This design was run with a modified .lib file in place of the original IHP SG13G2 PDK's. Gate delays, capacitances and power were changed (see the excerpt below), so these are not the results of the original IHP SG13G2. The PDK's .lef, .gds and wire RC files are unchanged.

===== config.mk =====
export PLATFORM = ihp-sg13g2
export DESIGN_NAME = apb_master_bridge
export DESIGN_NICKNAME = d
export VERILOG_FILES = /design/src/rtl/apb_master_pkg.sv /design/src/rtl/apb_timeout_cnt.sv /design/src/rtl/apb_master_bridge.sv
export SDC_FILE = /design/constraint.sdc
export NUM_CORES = 1
export LEC_CHECK = 0
export ABC_AREA = 1
export BUFFER_PORTS_ARGS = -buffer_cell sg13g2_buf_2
export CORE_MARGIN = 17
export CORE_UTILIZATION = 53
export DETAILED_ROUTE_END_ITERATION = 8
export LIB_FILES = /design/modified/sg13g2_stdcell_typ_1p20V_25C.lib
export PLACE_DENSITY = 0.95
export SETUP_SLACK_MARGIN = 0.05
export SYNTH_ARGS = -nofsm -noshare
export SYNTH_HDL_FRONTEND = slang
export SYNTH_SLANG_ARGS = --single-unit
export TNS_END_PERCENT = 5

===== constraint.sdc =====
create_clock -name PCLK -period 1.5 [get_ports PCLK]
set_input_delay 0.225 -clock PCLK [delete_from_list [all_inputs] [get_ports PCLK]]
set_output_delay 0.225 -clock PCLK [all_outputs]
set_load 0.03 [all_outputs]

===== src/rtl/apb_master_pkg.sv =====
// Shared types and defaults for the APB requester bridge and the code that drives it.
package apb_master_pkg;

  typedef enum logic [1:0] {
    IDLE,
    SETUP,
    ACCESS,
    RESP
  } apb_state_e;

  localparam int ADDR_W_DEF = 32;
  localparam int DATA_W_DEF = 32;

  typedef struct packed {
    logic                    write;
    logic [ADDR_W_DEF-1:0]   addr;
    logic [DATA_W_DEF-1:0]   wdata;
    logic [DATA_W_DEF/8-1:0] strb;
  } apb_cmd_t;

  typedef struct packed {
    logic [DATA_W_DEF-1:0] rdata;
    logic                  slverr;
    logic                  timeout;
  } apb_rsp_t;

endpackage


===== src/rtl/apb_timeout_cnt.sv =====
// Counts ACCESS cycles that end without PREADY; limit fires on the cycle that would be the
// TIMEOUT_CYCLES-th such cycle, so a PREADY arriving in that same cycle still wins.
module apb_timeout_cnt #(
  parameter int TIMEOUT_CYCLES = 256
) (
  input  logic clk,
  input  logic rst_n,
  input  logic clear,
  input  logic enable,
  output logic limit
);

  localparam int CNT_W = (TIMEOUT_CYCLES > 1) ? $clog2(TIMEOUT_CYCLES + 1) : 1;

  logic [CNT_W-1:0] count_q;
  logic [CNT_W-1:0] count_d;

  always_comb begin
    count_d = count_q;
    if (clear) begin
      count_d = '0;
    end else if (enable) begin
      count_d = count_q + 1'b1;
    end
  end

  always_ff @(posedge clk or negedge rst_n) begin
    if (!rst_n) begin
      count_q <= '0;
    end else begin
      count_q <= count_d;
    end
  end

  assign limit = enable && (count_q == CNT_W'(TIMEOUT_CYCLES - 1));

endmodule


===== src/rtl/apb_master_bridge.sv =====
// Valid/ready command stream to APB4 requester, one transfer in flight, registered outputs.
// Optional ACCESS-phase abort is built when APB_MASTER_TIMEOUT_EN is defined.
module apb_master_bridge
  import apb_master_pkg::*;
#(
  parameter int  ADDR_W         = ADDR_W_DEF,
  parameter int  DATA_W         = DATA_W_DEF,
  parameter int  TIMEOUT_CYCLES = 256,
  localparam int STRB_W         = DATA_W / 8
) (
  input  logic              PCLK,
  input  logic              PRESETn,
  input  logic              cmd_valid,
  output logic              cmd_ready,
  input  logic              cmd_write,
  input  logic [ADDR_W-1:0] cmd_addr,
  input  logic [DATA_W-1:0] cmd_wdata,
  input  logic [STRB_W-1:0] cmd_strb,
  output logic              rsp_valid,
  input  logic              rsp_ready,
  output logic [DATA_W-1:0] rsp_rdata,
  output logic              rsp_slverr,
  output logic              rsp_timeout,
  output logic [ADDR_W-1:0] PADDR,
  output logic              PSELx,
  output logic              PENABLE,
  output logic [STRB_W-1:0] PSTRB,
  output logic              PWRITE,
  output logic [DATA_W-1:0] PWDATA,
  input  logic [DATA_W-1:0] PRDATA,
  input  logic              PREADY,
  input  logic              PSLVERR
);

  if ((DATA_W % 8) != 0 || TIMEOUT_CYCLES < 1) begin : g_param_check
    $error("apb_master_bridge: DATA_W must be a multiple of 8 and TIMEOUT_CYCLES >= 1");
  end

  apb_state_e        state_q, state_d;
  logic              cmd_ready_q, cmd_ready_d;
  logic [ADDR_W-1:0] paddr_q, paddr_d;
  logic              psel_q, psel_d;
  logic              penable_q, penable_d;
  logic [STRB_W-1:0] pstrb_q, pstrb_d;
  logic              pwrite_q, pwrite_d;
  logic [DATA_W-1:0] pwdata_q, pwdata_d;
  logic              rsp_valid_q, rsp_valid_d;
  logic [DATA_W-1:0] rsp_rdata_q, rsp_rdata_d;
  logic              rsp_slverr_q, rsp_slverr_d;
  logic              rsp_timeout_q, rsp_timeout_d;
  logic              to_limit;

`ifdef APB_MASTER_TIMEOUT_EN
  apb_timeout_cnt #(
    .TIMEOUT_CYCLES(TIMEOUT_CYCLES)
  ) u_timeout_cnt (
    .clk   (PCLK),
    .rst_n (PRESETn),
    .clear (state_q == SETUP),
    .enable((state_q == ACCESS) && !PREADY),
    .limit (to_limit)
  );
`else
  assign to_limit = 1'b0;
`endif

  always_comb begin
    state_d       = state_q;
    cmd_ready_d   = cmd_ready_q;
    paddr_d       = paddr_q;
    psel_d        = psel_q;
    penable_d     = penable_q;
    pstrb_d       = pstrb_q;
    pwrite_d      = pwrite_q;
    pwdata_d      = pwdata_q;
    rsp_valid_d   = rsp_valid_q;
    rsp_rdata_d   = rsp_rdata_q;
    rsp_slverr_d  = rsp_slverr_q;
    rsp_timeout_d = rsp_timeout_q;

    case (state_q)
      IDLE: begin
        if (cmd_valid && cmd_ready_q) begin
          paddr_d     = cmd_addr;
          pwrite_d    = cmd_write;
          pwdata_d    = cmd_write ? cmd_wdata : '0;
          pstrb_d     = cmd_write ? cmd_strb : '0;
          psel_d      = 1'b1;
          cmd_ready_d = 1'b0;
          state_d     = SETUP;
        end
      end
      SETUP: begin
        penable_d = 1'b1;
        state_d   = ACCESS;
      end
      ACCESS: begin
        // PREADY is checked first so a completion on the limit cycle is not aborted.
        if (PREADY) begin
          rsp_rdata_d   = pwrite_q ? '0 : PRDATA;
          rsp_slverr_d  = PSLVERR;
          rsp_timeout_d = 1'b0;
          psel_d        = 1'b0;
          penable_d     = 1'b0;
          rsp_valid_d   = 1'b1;
          state_d       = RESP;
        end else if (to_limit) begin
          rsp_rdata_d   = '0;
          rsp_slverr_d  = 1'b1;
          rsp_timeout_d = 1'b1;
          psel_d        = 1'b0;
          penable_d     = 1'b0;
          rsp_valid_d   = 1'b1;
          state_d       = RESP;
        end
      end
      RESP: begin
        if (rsp_ready) begin
          rsp_valid_d = 1'b0;
          cmd_ready_d = 1'b1;
          state_d     = IDLE;
        end
      end
      default: begin
        state_d = IDLE;
      end
    endcase
  end

  always_ff @(posedge PCLK or negedge PRESETn) begin
    if (!PRESETn) begin
      state_q       <= IDLE;
      cmd_ready_q   <= 1'b1;
      paddr_q       <= '0;
      psel_q        <= 1'b0;
      penable_q     <= 1'b0;
      pstrb_q       <= '0;
      pwrite_q      <= 1'b0;
      pwdata_q      <= '0;
      rsp_valid_q   <= 1'b0;
      rsp_rdata_q   <= '0;
      rsp_slverr_q  <= 1'b0;
      rsp_timeout_q <= 1'b0;
    end else begin
      state_q       <= state_d;
      cmd_ready_q   <= cmd_ready_d;
      paddr_q       <= paddr_d;
      psel_q        <= psel_d;
      penable_q     <= penable_d;
      pstrb_q       <= pstrb_d;
      pwrite_q      <= pwrite_d;
      pwdata_q      <= pwdata_d;
      rsp_valid_q   <= rsp_valid_d;
      rsp_rdata_q   <= rsp_rdata_d;
      rsp_slverr_q  <= rsp_slverr_d;
      rsp_timeout_q <= rsp_timeout_d;
    end
  end

  assign cmd_ready   = cmd_ready_q;
  assign PADDR       = paddr_q;
  assign PSELx       = psel_q;
  assign PENABLE     = penable_q;
  assign PSTRB       = pstrb_q;
  assign PWRITE      = pwrite_q;
  assign PWDATA      = pwdata_q;
  assign rsp_valid   = rsp_valid_q;
  assign rsp_rdata   = rsp_rdata_q;
  assign rsp_slverr  = rsp_slverr_q;
  assign rsp_timeout = rsp_timeout_q;

endmodule

===== ihp-sg13g2_excerpts/config.mk =====
# Some lines of ihp-sg13g2/config.mk
# A value set with ?= is a default, which the design's own settings replace.
export DONT_USE_CELLS += \
sg13g2_lgcp_1 \
sg13g2_sighold \
sg13g2_slgcp_1 \
sg13g2_dfrbp_2
export CORE_MARGIN ?= 17.5
export PLACE_DENSITY ?= 0.65
export MIN_ROUTING_LAYER    ?= Metal2
export MAX_ROUTING_LAYER    ?= Metal5

===== ihp-sg13g2_excerpts/tech.lef =====
# Some lines of ihp-sg13g2/lef/sg13g2_tech.lef
LAYER Metal1
  TYPE ROUTING ;
  DIRECTION HORIZONTAL ;
  PITCH 0.42 ;
  WIDTH 0.16 ;
END Metal1
LAYER Metal2
  TYPE ROUTING ;
  DIRECTION VERTICAL ;
  PITCH 0.48 ;
  WIDTH 0.20 ;
END Metal2
LAYER Metal3
  TYPE ROUTING ;
  DIRECTION HORIZONTAL ;
  PITCH 0.42 ;
  WIDTH 0.20 ;
END Metal3
LAYER Metal4
  TYPE ROUTING ;
  DIRECTION VERTICAL ;
  PITCH 0.48 ;
  WIDTH 0.20 ;
END Metal4
LAYER Metal5
  TYPE ROUTING ;
  DIRECTION HORIZONTAL ;
  PITCH 0.42 ;
  WIDTH 0.20 ;
END Metal5
# Some lines of ihp-sg13g2/lef/sg13g2_stdcell.lef
SITE CoreSite
  CLASS CORE ;
  SIZE 0.48 BY 3.78 ;
END CoreSite

===== ihp-sg13g2_excerpts/setRC.tcl =====
# Some lines of ihp-sg13g2/setRC.tcl
# Resistance in kohm and capacitance in pF, per um of wire. Final timing uses extracted values instead.
set_layer_rc -layer Metal2 -resistance 2.53519E-03 -capacitance 1.69121E-04
set_layer_rc -layer Metal3 -resistance 1.54329E-03 -capacitance 1.82832E-04
set_layer_rc -layer Metal4 -resistance 6.31424E-04 -capacitance 1.66454E-04
set_layer_rc -layer Metal5 -resistance 6.84051E-04 -capacitance 8.57431E-05
set_wire_rc -signal -resistance 2.07259E-03 -capacitance 1.73072E-04
set_wire_rc -clock -resistance 2.48603E-03 -capacitance 1.44812E-04

===== ihp-sg13g2_excerpts/modified/cells.lib =====
/* modified .lib: these are not the original PDK's values */
/* Excerpt of the modified library that the flow read. It holds, for a selection of cell families,
   the type with the most total area after synthesis of the first run. Some cells of the worst setup
   path after synthesis of the first run are included. Some of that path's arcs have their delay
   table, with only the index points near the path's slews and loads. The other tables are samples,
   cut to their first index points. Other cells, attributes and tables are omitted. */
/* /design/modified/sg13g2_stdcell_typ_1p20V_25C.lib (modified) */
library (sg13g2_stdcell_typ_1p20V_25C) {
  delay_model : table_lookup;
  capacitive_load_unit (1,pf);
  leakage_power_unit : "1pW";
  time_unit : "1ns";
  voltage_unit : "1V";
  nom_voltage : 1.2;
  power_lut_template (POWER_7x7ds1) {
    variable_1 : input_transition_time;
    variable_2 : total_output_net_capacitance;
  }
  lu_table_template (TIMING_DELAY_7x7ds1) {
    variable_1 : input_net_transition;
    variable_2 : total_output_net_capacitance;
  }
  power_lut_template (passive_POWER_7x1ds1) {
    variable_1 : input_transition_time;
  }
  cell (sg13g2_a21oi_1) {
    area : 9.072;
    cell_leakage_power : 138.517;
    pin (Y) {
      direction : "output";
      function : "!((A1*A2)+B1)";
      max_capacitance : 0.3;
      timing () {
        related_pin : "A1";
        timing_sense : negative_unate;
        timing_type : combinational;
        cell_fall (TIMING_DELAY_7x7ds1) {
          index_1 ("0.0186, 0.0966");
          index_2 ("0.001, 0.0234");
          values ( \
            "0.0355385, 0.120849", \
            "0.0617693, 0.158658" \
          );
        }
      }
      internal_power () {
        related_pin : "B1";
        rise_power (POWER_7x7ds1) {
          index_1 ("0.0186, 0.0966, 0.174");
          index_2 ("0.001, 0.0234, 0.039");
          values ( \
            "0.00242526, 0.00290915, 0.00286451", \
            "0.00236097, 0.00264001, 0.00269195", \
            "0.00252751, 0.00255723, 0.00262158" \
          );
        }
      }
    }
    pin (A1) {
      direction : "input";
      capacitance : 0.00316462;
      rise_capacitance : 0.00313522;
      fall_capacitance : 0.00319402;
    }
    pin (A2) {
      direction : "input";
      capacitance : 0.00320196;
      rise_capacitance : 0.00325061;
      fall_capacitance : 0.00315332;
    }
    pin (B1) {
      direction : "input";
      capacitance : 0.0030222;
      rise_capacitance : 0.00309624;
      fall_capacitance : 0.00294818;
    }
  }
  cell (sg13g2_buf_1) {
    area : 7.2576;
    cell_leakage_power : 70.6029;
    pin (X) {
      direction : "output";
      function : "A";
      max_capacitance : 0.3;
    }
    pin (A) {
      direction : "input";
      capacitance : 0.0027387;
      rise_capacitance : 0.0027742;
      fall_capacitance : 0.0027032;
    }
  }
  cell (sg13g2_buf_2) {
    area : 9.072;
    pin (X) {
      direction : "output";
      function : "A";
      max_capacitance : 0.6;
      timing () {
        related_pin : "A";
        timing_sense : positive_unate;
        timing_type : combinational;
        cell_rise (TIMING_DELAY_7x7ds1) {
          index_1 ("0.0966, 0.174");
          index_2 ("0.001, 0.0468, 0.078");
          values ( \
            "0.104729, 0.18449, 0.233453", \
            "0.131861, 0.21328, 0.262319" \
          );
        }
      }
    }
    pin (A) {
      direction : "input";
      capacitance : 0.0031693;
      rise_capacitance : 0.00322223;
      fall_capacitance : 0.00311638;
    }
  }
  cell (sg13g2_dfrbpq_1) {
    area : 48.9888;
    cell_leakage_power : 362.466;
    pin (Q) {
      direction : "output";
      function : "IQ";
      max_capacitance : 0.3;
      timing () {
        related_pin : "CLK";
        timing_sense : non_unate;
        timing_type : rising_edge;
        cell_fall (TIMING_DELAY_7x7ds1) {
          index_1 ("0.0186, 0.0966");
          index_2 ("0.001, 0.0234");
          values ( \
            "0.194399, 0.263489", \
            "0.241786, 0.311035" \
          );
        }
      }
    }
    pin (CLK) {
      direction : "input";
      capacitance : 0.00332362;
      rise_capacitance : 0.00356322;
      fall_capacitance : 0.00304408;
      internal_power () {
        rise_power (passive_POWER_7x1ds1) {
          index_1 ("0.0186, 0.0966, 0.174");
          values ( \
            "0.0162388, 0.0156709, 0.0157097" \
          );
        }
      }
    }
    pin (D) {
      direction : "input";
      capacitance : 0.00170354;
      rise_capacitance : 0.00169144;
      fall_capacitance : 0.00171566;
    }
    pin (RESET_B) {
      direction : "input";
      capacitance : 0.00610399;
      rise_capacitance : 0.00611591;
      fall_capacitance : 0.00609406;
    }
    ff (IQ,IQN) {
      clear : "RESET_B'";
      clocked_on : "CLK";
      next_state : "D";
    }
  }
  cell (sg13g2_inv_1) {
    area : 5.4432;
    cell_leakage_power : 47.2524;
    pin (Y) {
      direction : "output";
      function : "!(A)";
      max_capacitance : 0.3;
      timing () {
        related_pin : "A";
        timing_sense : negative_unate;
        timing_type : combinational;
        cell_rise (TIMING_DELAY_7x7ds1) {
          index_1 ("0.0186, 0.0966, 0.174");
          index_2 ("0.001, 0.0234, 0.039");
          values ( \
            "0.0341374, 0.140929, 0.212707", \
            "0.0661234, 0.211449, 0.286088", \
            "0.0821024, 0.26731, 0.350653" \
          );
        }
      }
    }
    pin (A) {
      direction : "input";
      capacitance : 0.00344094;
      rise_capacitance : 0.00350304;
      fall_capacitance : 0.00337885;
    }
  }
  cell (sg13g2_nand2_1) {
    area : 7.2576;
    cell_leakage_power : 79.6207;
    pin (Y) {
      direction : "output";
      function : "!(A*B)";
      max_capacitance : 0.3;
      timing () {
        related_pin : "A";
        timing_sense : negative_unate;
        timing_type : combinational;
        cell_fall (TIMING_DELAY_7x7ds1) {
          index_1 ("0.174, 0.3294");
          index_2 ("0.001, 0.0234, 0.039");
          values ( \
            "0.0802427, 0.245462, 0.329632", \
            "0.101667, 0.313729, 0.412472" \
          );
        }
      }
      internal_power () {
        related_pin : "B";
        rise_power (POWER_7x7ds1) {
          index_1 ("0.0186, 0.0966, 0.174");
          index_2 ("0.001, 0.0234, 0.039");
          values ( \
            "0.00212915, 0.00229019, 0.00226325", \
            "0.00196264, 0.0021416, 0.00214727", \
            "0.00208962, 0.00207429, 0.00211479" \
          );
        }
      }
    }
    pin (A) {
      direction : "input";
      capacitance : 0.0031168;
      rise_capacitance : 0.00316185;
      fall_capacitance : 0.00307176;
    }
    pin (B) {
      direction : "input";
      capacitance : 0.00321637;
      rise_capacitance : 0.00334371;
      fall_capacitance : 0.00308902;
    }
  }
  cell (sg13g2_nor2b_2) {
    area : 12.7008;
    cell_leakage_power : 236.553;
    pin (Y) {
      direction : "output";
      function : "!(A+!B_N)";
      max_capacitance : 0.6;
      timing () {
        related_pin : "A";
        timing_sense : negative_unate;
        timing_type : combinational;
        cell_rise (TIMING_DELAY_7x7ds1) {
          index_1 ("0.0966, 0.174, 0.3294");
          index_2 ("0.001, 0.0468");
          values ( \
            "0.0672099, 0.264938", \
            "0.0808312, 0.308927", \
            "0.0997583, 0.3847" \
          );
        }
      }
    }
    pin (A) {
      direction : "input";
      capacitance : 0.00697613;
      rise_capacitance : 0.00716842;
      fall_capacitance : 0.00678386;
    }
    pin (B_N) {
      direction : "input";
      capacitance : 0.00329698;
      rise_capacitance : 0.00335177;
      fall_capacitance : 0.00324218;
    }
  }
  cell (sg13g2_o21ai_1) {
    area : 9.072;
    cell_leakage_power : 88.648;
    pin (Y) {
      direction : "output";
      function : "!((A1+A2)*B1)";
      max_capacitance : 0.3;
      timing () {
        related_pin : "A1";
        timing_sense : negative_unate;
        timing_type : combinational;
        cell_rise (TIMING_DELAY_7x7ds1) {
          index_1 ("0.0186, 0.0966, 0.174");
          index_2 ("0.001, 0.0234, 0.039");
          values ( \
            "0.0648363, 0.216918, 0.321054", \
            "0.0924879, 0.248351, 0.352762", \
            "0.110467, 0.275252, 0.380045" \
          );
        }
      }
    }
    pin (A1) {
      direction : "input";
      capacitance : 0.00441673;
      rise_capacitance : 0.00453808;
      fall_capacitance : 0.00429539;
    }
    pin (A2) {
      direction : "input";
      capacitance : 0.00437619;
      rise_capacitance : 0.00462108;
      fall_capacitance : 0.00413129;
    }
    pin (B1) {
      direction : "input";
      capacitance : 0.00420462;
      rise_capacitance : 0.0043225;
      fall_capacitance : 0.00408673;
    }
  }
  cell (sg13g2_tielo) {
    area : 7.2576;
    cell_leakage_power : 54.3771;
    pin (L_LO) {
      direction : "output";
      function : "0";
    }
  }
}

# results with the modified .lib
======== Use of the excerpt's cells after synthesis of the first run ========
instances and area
  cell type        count  area (um2)
  dfrbpq_1         108    5,290.8
  nand2_1          185    1,342.7
  a21oi_1          64     580.6
  inv_1            74     402.8
  o21ai_1          35     317.5
  buf_1            31     225.0
  buf_2            7      63.5
  nor2b_2          1      12.7
  tielo            1      7.3
  other types (5)  43     391.9
  total            549    8,634.7

======== Worst setup path after synthesis of the first run, arc by arc ========
Ideal clock, no wire load.
launch
  path type ............................... reg2reg
  launch clock arrival .................... 0.0000 ns
arcs
  cell type  timing arc  edge in and out  input transition (ns)  fanout  load (pF)  arc delay (ns)
  dfrbpq_1   CLK -> Q    rise -> fall     0.0000                 3       0.0137     0.2221
  inv_1      A -> Y      fall -> rise     0.0640                 2       0.0332     0.2279
  nand2_1    A -> Y      rise -> fall     0.2386                 1       0.0068     0.1368
  nor2b_2    A -> Y      fall -> rise     0.1057                 5       0.0159     0.1345
  buf_2      A -> X      rise -> rise     0.1250                 10      0.0314     0.1679
  a21oi_1    A1 -> Y     rise -> fall     0.0854                 1       0.0017     0.0611
at the end point
  data arrival time ....................... 0.9503 ns
  required time ........................... 1.3431 ns
  path slack .............................. 0.3927 ns

# results with the modified .lib
==> flow_summary.yaml, run 1 <==
worst_setup_path:
  r2r_setup_slack_ns: 0.15
  cp_max_fo: 8
  endpoint_kind: "flop"
  cp_cell_sequence: "inv_1 > nand3_1 > buf_2 > buf_1 > buf_1 > nand2_1 > nand2_1"
  start_kind: "flop"
  cp.required_ns: 1.75
  crit_path_max_incr_delay_ns: 0.26
  crit_slowest_cell: "dfrbpq_1"
  arrival_ns: 1.60
  critical_path_class: "reg -> reg"
detailed_routing:
  drt-metal2-wl_um: 11900
  first_iter_violations: 347
  wl_metal4_um: 887
  wl_per_cell_um: 25.5
  drt_pass1_iterations: 4
  postRouteAntennaNets: 0
  drc_errors: 0
  wl_um: 21200
  num_vias: 4639
  viasPerCell: 5.58
  routed-wl-metal3_um: 8410
floorplan:
  initial_utilization_pct: 54.4
  chipWidth_um: 162
  nWellTaps: 0
  die_y_um: 162
  core_sq_mm: 0.0159
  dieArea_sq_mm: 0.0261
  ioPinCount: 214
  num_rows: 33
cts:
  clockBufferDepth: 2
  insertion_delay_ns: 0.41
  cts.htree.levels: 4
  clkTransAtPathRegs_ns: 0.05
  cts-root-buf: "buf_4"
  post-cts-setup-buffers: 0
  cts_sinks: 108
  cts_tree: "built"
  numCtsBuffers: 17
placed_design:
  dpl_worst_slack_ns: 0.0527
  place_hpwl_um: 17500
  dp_cells: 806
  routabilityCongestion: 0.572
  dpl_cell_area_sq_mm: 0.0110
  port_buffers: 212
timing:
  tns_ns: 0
  setup_viol: 0
  maxSlewViolCount: 0
  min_period_ns: 1.35
  fanout_violations: 1
  rsz0062_at_grt: "yes"
  timing.final.ws_setup_ns: 0.148
  slew_headroom_pct: 87.9
  worst_pin_slew_ns: 0.304
  hold_viol_final: 0
  clock.fmax_mhz: 740
  fin_skew_ns: 0.00287
  post-route-period-util_pct: 90.1
power_and_ir_drop:
  power_density_mw_per_mm2: 1320
  max-vdd-ir-drop_v: 0.0333
  total_power_uw: 15100
  p_leak_uw: 0.309
layout:
  fillCellCount: 702
  final_net_count: 936
  layout_commonest_cell: "buf_2"
  area_delta_synth_final_pct: 32.5
  final_area_sq_mm: 0.0114
  fin_cells: 831
  final_cell_mix: "buf_2 (230), nand2_1 (185), dfrbpq_1 (108)"
  drive_above_1_share_pct: 30.8
  num_antenna_cells: 0
synth:
  synth_area_sq_mm: 0.00863
  synth_comb_area_leader: "simple AND/OR/NAND/NOR gates"
  synth_compound_area_share_pct: 10.4
  synth.area.mux_share_pct: 0
  avgSynthCellArea_sq_um: 15.7
  yosys_register_bits: 108
  synth_simple_gate_area_share_pct: 20.2
  synth_fp_nets: 656
  ys.warnings.count: 1
  synth-xor-area-share_pct: 0
  ys_seq_area_share_pct: 61.3
  synth_cell_types: 14
  synth_cells: 549
grt:
  grt_antenna_before_repair: 0
  grt_pass1_vias: 4626
  grt_max_degree: 17
  grt_use_total_pct: 10.7
  grt_pass1_wl_um: 32000
  grt_overflow: 0
status:
  violations: "fanout limit"
  outcome: "finished, violations left"
worst_hold_path:
  hold_class: "in -> reg"
job:
  cap_violations: 0
## Yosys cell counts
cell | count | share of area [%]
nand2_1 | 185 | 16
dfrbpq_1 | 108 | 61
inv_1 | 74 | 4.7
a21oi_1 | 64 | 6.7
nand3_1 | 39 | 4.1
o21ai_1 | 35 | 3.7
buf_1 | 31 | 2.6
buf_2 | 7 | 0.74
nand2_2 | 1 | 0.13
nand2b_1 | 1 | 0.11
nor2_1 | 1 | 0.084
nor2_2 | 1 | 0.13
nor2b_2 | 1 | 0.15
tielo | 1 | 0.084
## sequential cells by signal (all words and copies together) (netlist names)
register    cells
PADDR          32
PWDATA         32
rsp_rdata      32
PSTRB           4
state_q         2
PENABLE         1
PSELx           1
PWRITE          1
cmd_ready       1
rsp_slverr      1
rsp_valid       1
## timing repair
item,4_1_cts,5_1_grt
resized for setup,1,1
setup endpoints to repair,3,45
hold buffers,0,4
hold endpoints to repair,0,4
## power breakdown
part / switching, uW / internal (uW)
sequential: 535 / 8460
clock: 759 / 923
combinational: 2850 / 1590
total: 4140 / 11000
## through the flow
| step | utilization, % | hold WS, ns |
|---|---|---|
| floorplan | - | 0.347 |
| CTS | 71.7 | 0.00208 |
| global route | 72.1 | 0.000667 |
| detailed placement | 69.1 | 0.323 |
| global placement | 69.0 | 0.321 |
| finish | 72.1 | 0.0237 |
## worst paths after layout
check / from / endpoint / cells past startpoint
max in group asynchronous: PRESETn / rsp_rdata[10]$_DFFE_PN0P_ / 4
max reg2reg: state_q[0]$_DFFE_PN0P_ / PSELx$_DFFE_PN0P_ / 7
max: state_q[0]$_DFFE_PN0P_ / PSELx$_DFFE_PN0P_ / 7
min: cmd_addr[26] / PADDR[26]$_DFFE_PN0P_ / 3
min reg2reg: PADDR[17]$_DFFE_PN0P_ / PADDR[17]$_DFFE_PN0P_ / 2
min in group asynchronous: PRESETn / PWDATA[7]$_DFFE_PN0P_ / 1
## logic make-up (layout without fill, tap and decap cells)
group | after synthesis | in the layout
flip-flops | 108 | 108
buffers and inverters | 112 | 394
AND/OR/NAND/NOR | 229 | 229
AO/OA/AOI/OAI | 99 | 99
other | 1 | 1
## per-layer routing
metal,GRT usage (%),up-vias,share of wire [%]
Metal5,0,-,0
Metal4,0.0175,0,4.2
Metal3,14.8,141,40
Metal2,29.5,2141,56
Metal1,-,2357,-
## final cells by class
cell class | instances | area (sq um) | area share [%]
clock inverters | 4 | 21.8 | 0.190
inverters | 74 | 403 | 3.52
multi-input cells | 328 | 2650 | 23.2
flip-flops and latches | 108 | 5290 | 46.2
repair buffers | 299 | 2680 | 23.4
clock buffers | 17 | 392 | 3.43
tie cells | 1 | 7.26 | 0.0634
## worst max-delay path, delay by kind of cell, from the launching register on
kind,cells,cell delay [ns]
DFF,1,0.26
buffers and inverters,4,0.59
and+or+nand+nor,3,0.34
(Power assumes the default switching activity.)
==> run 2: changes to the inputs <==
Settings changed: ABC_AREA 1 to default.
# results with the modified .lib
==> flow_summary.yaml, run 2 <==
synth:
  synth_comb_area_leader: "multiplexers"
  yosysTopAreaCell: "dfrbpq_1"
  ys.warnings.count: 1
  avgSynthCellArea_sq_um: 23.7
  netlist_top_cells_area: "dfrbpq_1 (63%), mux2_1 (15%), buf_16 (4.3%), and2_1 (3.9%), nand2b_1 (3.6%)"
  synth_area_sq_mm: 0.00839
  synth_cell_types: 18
  synth_fp_nets: 461
  synth-xor-area-share_pct: 0
  synth.area.mux_share_pct: 15.4
  ys_seq_area_share_pct: 63.1
  yosysMostFrequentCell: "dfrbpq_1"
  synth_top_area_share_pct: 63.1
  synth_simple_gate_area_share_pct: 11.3
  synth_ff_type: "dfrbpq_1"
  synth_compound_area_share_pct: 4.15
  yosys_register_bits: 108
  netlist_top_cells_count: "dfrbpq_1 (108), mux2_1 (69), nand2_1 (37)"
  synth_cells: 354
timing:
  post-route-period-util_pct: 92.0
  hold_viol_final: 0
  setup_viol: 0
  maxSlewViolCount: 0
  tns_ns: 0
  slew_headroom_pct: 87.5
  clock.fmax_mhz: 724
  worst_pin_slew_ns: 0.315
  fanout_violations: 1
  rsz0062_at_grt: "no"
  hold_slack_ns: 0.0283
  min_period_ns: 1.38
  timing.final.ws_setup_ns: 0.119
  fin_skew_ns: 0.00263
floorplan:
  nWellTaps: 0
  chipWidth_um: 160
  core_sq_mm: 0.0152
  dieArea_sq_mm: 0.0255
  num_rows: 32
  initial_utilization_pct: 55.3
  ioPinCount: 214
  die_y_um: 160
detailed_routing:
  postRouteAntennaNets: 0
  first_iter_violations: 272
  viasPerCell: 5.56
  routed-wl-metal3_um: 8980
  drc_errors: 0
  drt_pass1_iterations: 6
  wl_per_cell_um: 29.8
  num_vias: 3711
  wl_metal4_um: 376
  drt-metal2-wl_um: 10500
  wl_um: 19900
cts:
  clkTransAtPathRegs_ns: 0.05
  postCtsResizedCells: 0
  cts.htree.levels: 4
  cts-root-buf: "buf_4"
  cts_tree: "built"
  numCtsBuffers: 17
  clockBufferDepth: 2
  insertion_delay_ns: 0.41
  cts_sinks: 108
power_and_ir_drop:
  p_clk_share_pct: 11.5
  power_density_mw_per_mm2: 1260
  p_sw_share_pct: 24.4
  p_switching_uw: 3530
  p_leak_uw: 0.284
  max-vdd-ir-drop_v: 0.0149
  p_int_uw: 11000
  power_frac_comb_pct: 27.4
  pwr-share-seq_pct: 61.0
layout:
  final_cell_mix: "buf_2 (223), dfrbpq_1 (108), mux2_1 (69)"
  area_delta_synth_final_pct: 36.6
  layout_commonest_cell: "buf_2"
  final_net_count: 772
  regArea_sq_mm: 0.00529
  multi_input_area_sq_mm: 0.00258
  num_antenna_cells: 0
  fillCellCount: 537
  drive_above_1_share_pct: 37.3
worst_hold_path:
  worst_hold_path.num_cells: 3
  hold_class: "in -> reg"
  hold_path_end: "rsp_rdata[1]$_DFFE_PN0P_"
  worstHoldStart: "PRDATA[1]"
worst_setup_path:
  arrival_ns: 1.64
  reg2reg_depth: 5
  cp.required_ns: 1.76
  critical_path_class: "reg -> reg"
  worstReg2RegStart: "state_q[1]$_DFFE_PN0P_"
  worst_r2r_endpoint: "PWDATA[0]$_DFFE_PN0P_"
  endpoint_kind: "flop"
  r2r_setup_slack_ns: 0.12
  cp_max_fo: 8
  start_kind: "flop"
grt:
  grt_pass1_wl_um: 27600
  grt_max_degree: 17
  grt_use_total_pct: 9.64
  grt_overflow: 0
  grt_antenna_before_repair: 0
  grt_pass1_vias: 3811
placed_design:
  port_buffers: 212
  place_hpwl_um: 15300
  routabilityCongestion: 0.594
  dpl_worst_slack_ns: 0.127
status:
  violations: "fanout limit"
  outcome: "finished, violations left"
job:
  cap_violations: 0
## run 2: cell types whose count changed after synthesis, sizes merged, moves of 14 or more
cell,previous run,this run
a21oi,64,4
nand2,186,37
buf,38,24
inv,74,2
and2,0,36
nand2b,1,33
mux2,0,71
nand3,39,1
## run 2: timing repair
action,CTS,global route
endpoints found under the setup margin,0,2
hold endpoints to repair,2,42
setup buffers,0,1
hold buffers,2,42
## run 2: cells by family (layout without fill, tap and decap cells)
kind of cell / after synthesis / after routing
AND/OR/NAND/NOR: 110 / 110
flip-flops: 108 / 108
multiplexers: 71 / 71
AO/OA/AOI/OAI: 38 / 38
buffers and inverters: 26 / 339
other: 1 / 1
## run 2: through the flow
stage / cells / cell area [sq um] / power, uW / util, %
2_1_floorplan: 354 / 8390 / 11200 / -
3_3_place_gp: 600 / 10300 / 12600 / 68.0
3_5_place_dp: 601 / 10300 / 12800 / 68.1
4_1_cts: 624 / 10800 / 14400 / 71.0
5_1_grt: 667 / 11500 / 14900 / 75.6
6_report: 667 / 11500 / 14500 / 75.6
## run 2: worst max path at each step
stage | from | end | slack, ns | cells after the start
2_1_floorplan | state_q[1]$_DFFE_PN0P_ | PADDR[10]$_DFFE_PN0P_ | 0.38 | 5
3_3_place_gp | cmd_valid | PSTRB[3]$_DFFE_PN0P_ | 0.16 | 6
3_5_place_dp | cmd_valid | PWDATA[0]$_DFFE_PN0P_ | 0.13 | 6
4_1_cts | state_q[1]$_DFFE_PN0P_ | PWDATA[0]$_DFFE_PN0P_ | 0.15 | 5
5_1_grt | state_q[1]$_DFFE_PN0P_ | PWDATA[0]$_DFFE_PN0P_ | 0.04 | 5
6_report | state_q[1]$_DFFE_PN0P_ | PWDATA[0]$_DFFE_PN0P_ | 0.12 | 5
## run 2: final cells by class
cell class	count	area share, %
clock inverters	4	0.190
clock buffers	17	3.42
flip-flops and latches	108	46.2
inverters	2	0.0950
tie cells	1	0.0634
multi-input cells	219	22.6
repair buffers	316	27.5
## run 2: power groups by stage
stage          registers [uW]  clock network [uW]  logic [uW]
6_report                 8850                1670        3970
5_1_grt                  8940                1810        4190
4_1_cts                  8840                1690        3880
3_5_place_dp             8900                   0        3870
3_3_place_gp             8870                   0        3760
2_1_floorplan            9890                   0        1340
## run 2: critical path, cell delays in order (launching register included)
cell	delay, ns
dfrbpq_1	0.24
nand2b_1	0.14
or3_2	0.29
buf_2	0.21
buf_2	0.19
mux2_1	0.16
## run 2: routing by layer
layer / vias to the layer above / track usage, % / part of all wire (%)
Metal5: - / 0 / 0
Metal4: 0 / 0.124 / 1.9
Metal2: 1736 / 22.7 / 53
Metal3: 84 / 16.5 / 45
Metal1: 1891 / - / -
==> run 3: changes to the inputs <==
Settings changed: ABC_AREA from default to 1, CORE_MARGIN 17 to default.
# results with the modified .lib
==> flow_summary.yaml, run 3 (synthesis results as in run 1) <==
worst_setup_path:
  crit_path_max_incr_delay_ns: 0.27
  start_kind: "flop"
  worstReg2RegStart: "state_q[0]$_DFFE_PN0P_"
  cp_cell_sequence: "inv_1 > nand3_1 > buf_2 > buf_1 > nand2_1 > o21ai_1"
  cp.required_ns: 1.75
  critical_path_class: "reg -> reg"
  worst_r2r_endpoint: "rsp_rdata[29]$_DFFE_PN0P_"
  reg2reg_depth: 6
  r2r_setup_slack_ns: 0.19
  cp_max_fo: 8
  endpoint_kind: "flop"
  arrival_ns: 1.56
  crit_slowest_cell: "nand3_1"
worst_hold_path:
  hold_path_end: "PADDR[2]$_DFFE_PN0P_"
  worstHoldStart: "cmd_addr[2]"
  worst_hold_path.num_cells: 3
  hold_class: "in -> reg"
power_and_ir_drop:
  power_density_mw_per_mm2: 1310
  max-vdd-ir-drop_v: 0.0312
  p_leak_uw: 0.306
  total_power_uw: 15200
job:
  cap_violations: 0
timing:
  worst_pin_slew_ns: 0.326
  fin_skew_ns: 0.00569
  min_period_ns: 1.31
  maxSlewViolCount: 0
  rsz0062_at_grt: "yes"
  fanout_violations: 1
  tns_ns: 0
  post-route-period-util_pct: 87.4
  hold_viol_final: 0
  setup_viol: 0
  timing.final.ws_setup_ns: 0.188
  slew_headroom_pct: 87.0
  clock.fmax_mhz: 762
grt:
  grt_use_total_pct: 10.6
  grt_pass1_vias: 4564
  grt_max_degree: 17
  grt_antenna_before_repair: 0
  grt_pass1_wl_um: 31800
  grt_overflow: 0
layout:
  layout_commonest_cell: "buf_2"
  drive_above_1_share_pct: 30.3
  final_area_sq_mm: 0.0116
  area_delta_synth_final_pct: 34.8
  num_antenna_cells: 0
  final_net_count: 943
  final_cell_mix: "buf_2 (222), nand2_1 (185), dfrbpq_1 (108)"
detailed_routing:
  wl_per_cell_um: 25.4
  num_vias: 4685
  routed-wl-metal3_um: 8760
  postRouteAntennaNets: 0
  drc_errors: 0
  wl_metal4_um: 860
  viasPerCell: 5.59
  wl_um: 21300
  drt-metal2-wl_um: 11700
  drt_pass1_iterations: 4
  first_iter_violations: 349
  highest_layer: "Metal4"
floorplan:
  die_y_um: 163
  nWellTaps: 0
  num_rows: 33
  ioPinCount: 214
  chipWidth_um: 163
  initial_utilization_pct: 54.4
  core_sq_mm: 0.0159
  dieArea_sq_mm: 0.0265
cts:
  cts_sinks: 108
  cts_tree: "built"
  numCtsBuffers: 17
  insertion_delay_ns: 0.41
  cts.htree.levels: 4
  cts-root-buf: "buf_4"
  clockBufferDepth: 2
  clkTransAtPathRegs_ns: 0.05
placed_design:
  dpl_cell_area_sq_mm: 0.0110
  dpl_worst_slack_ns: 0.0622
  port_buffers: 212
  place_hpwl_um: 17400
  routabilityCongestion: 0.576
status:
  violations: "fanout limit"
  outcome: "finished, violations left"
==> run 3: area by class of cell <==
cell class	count	area (sq um)
Sequential cell	108	5290
Fill cell	675	4230
Timing Repair Buffer	306	2880
Multi-Input combinational cell	328	2650
Inverter	74	403
Clock buffer	17	392
Clock inverter	4	21.8
Tie cell	1	7.26
==> run 3: how the worst max path moves through the flow <==
stage                                      start                        end  slack (ns)
after floorplan            cmd_ready$_DFFE_PN1P_       PADDR[0]$_DFFE_PN0P_        0.39
after global placement                 cmd_valid     PWDATA[20]$_DFFE_PN0P_        0.10
after detailed placement               cmd_valid     PWDATA[16]$_DFFE_PN0P_        0.06
after CTS                 state_q[1]$_DFFE_PN0P_      PWDATA[0]$_DFFE_PN0P_        0.09
after global routing      state_q[0]$_DFFE_PN0P_   rsp_rdata[0]$_DFFE_PN0P_        0.05
final                     state_q[0]$_DFFE_PN0P_  rsp_rdata[29]$_DFFE_PN0P_        0.19
==> run 3: report_power, final <==
group,switching [uW],internal (uW)
logic,2840,1660
registers,549,8460
clock network,755,923
==> run 3: through the flow <==
| step | std cells | hold WS (ns) | utilization, % |
|---|---|---|---|
| global route | 838 | 0.000709 | 73.4 |
| floorplan | 549 | 0.347 | - |
| CTS | 827 | 0.00340 | 72.1 |
| detailed placement | 804 | 0.327 | 69.3 |
| finish | 838 | 0.0233 | 73.4 |
| global placement | 803 | 0.321 | 69.3 |
==> run 3: critical path, delay by kind of cell (launching register included) <==
kind | cells | cell delay [ns]
flops | 1 | 0.26
buf+inv | 3 | 0.49
compound gates | 1 | 0.06
simple gates | 2 | 0.35
==> run 3: repair_timing <==
action | in CTS | in global routing
hold buffers | 2 | 10
hold endpoints to repair | 2 | 10
setup buffers | 0 | 1
endpoints found under the setup margin | 0 | 42
resized for setup | 0 | 2
==> run 3: layer usage <==
metal   GRT usage [%]  vias up
Metal5              0        -
Metal4          0.139        0
Metal3           15.3      154
Metal2           28.3     2160
Metal1              -     2371
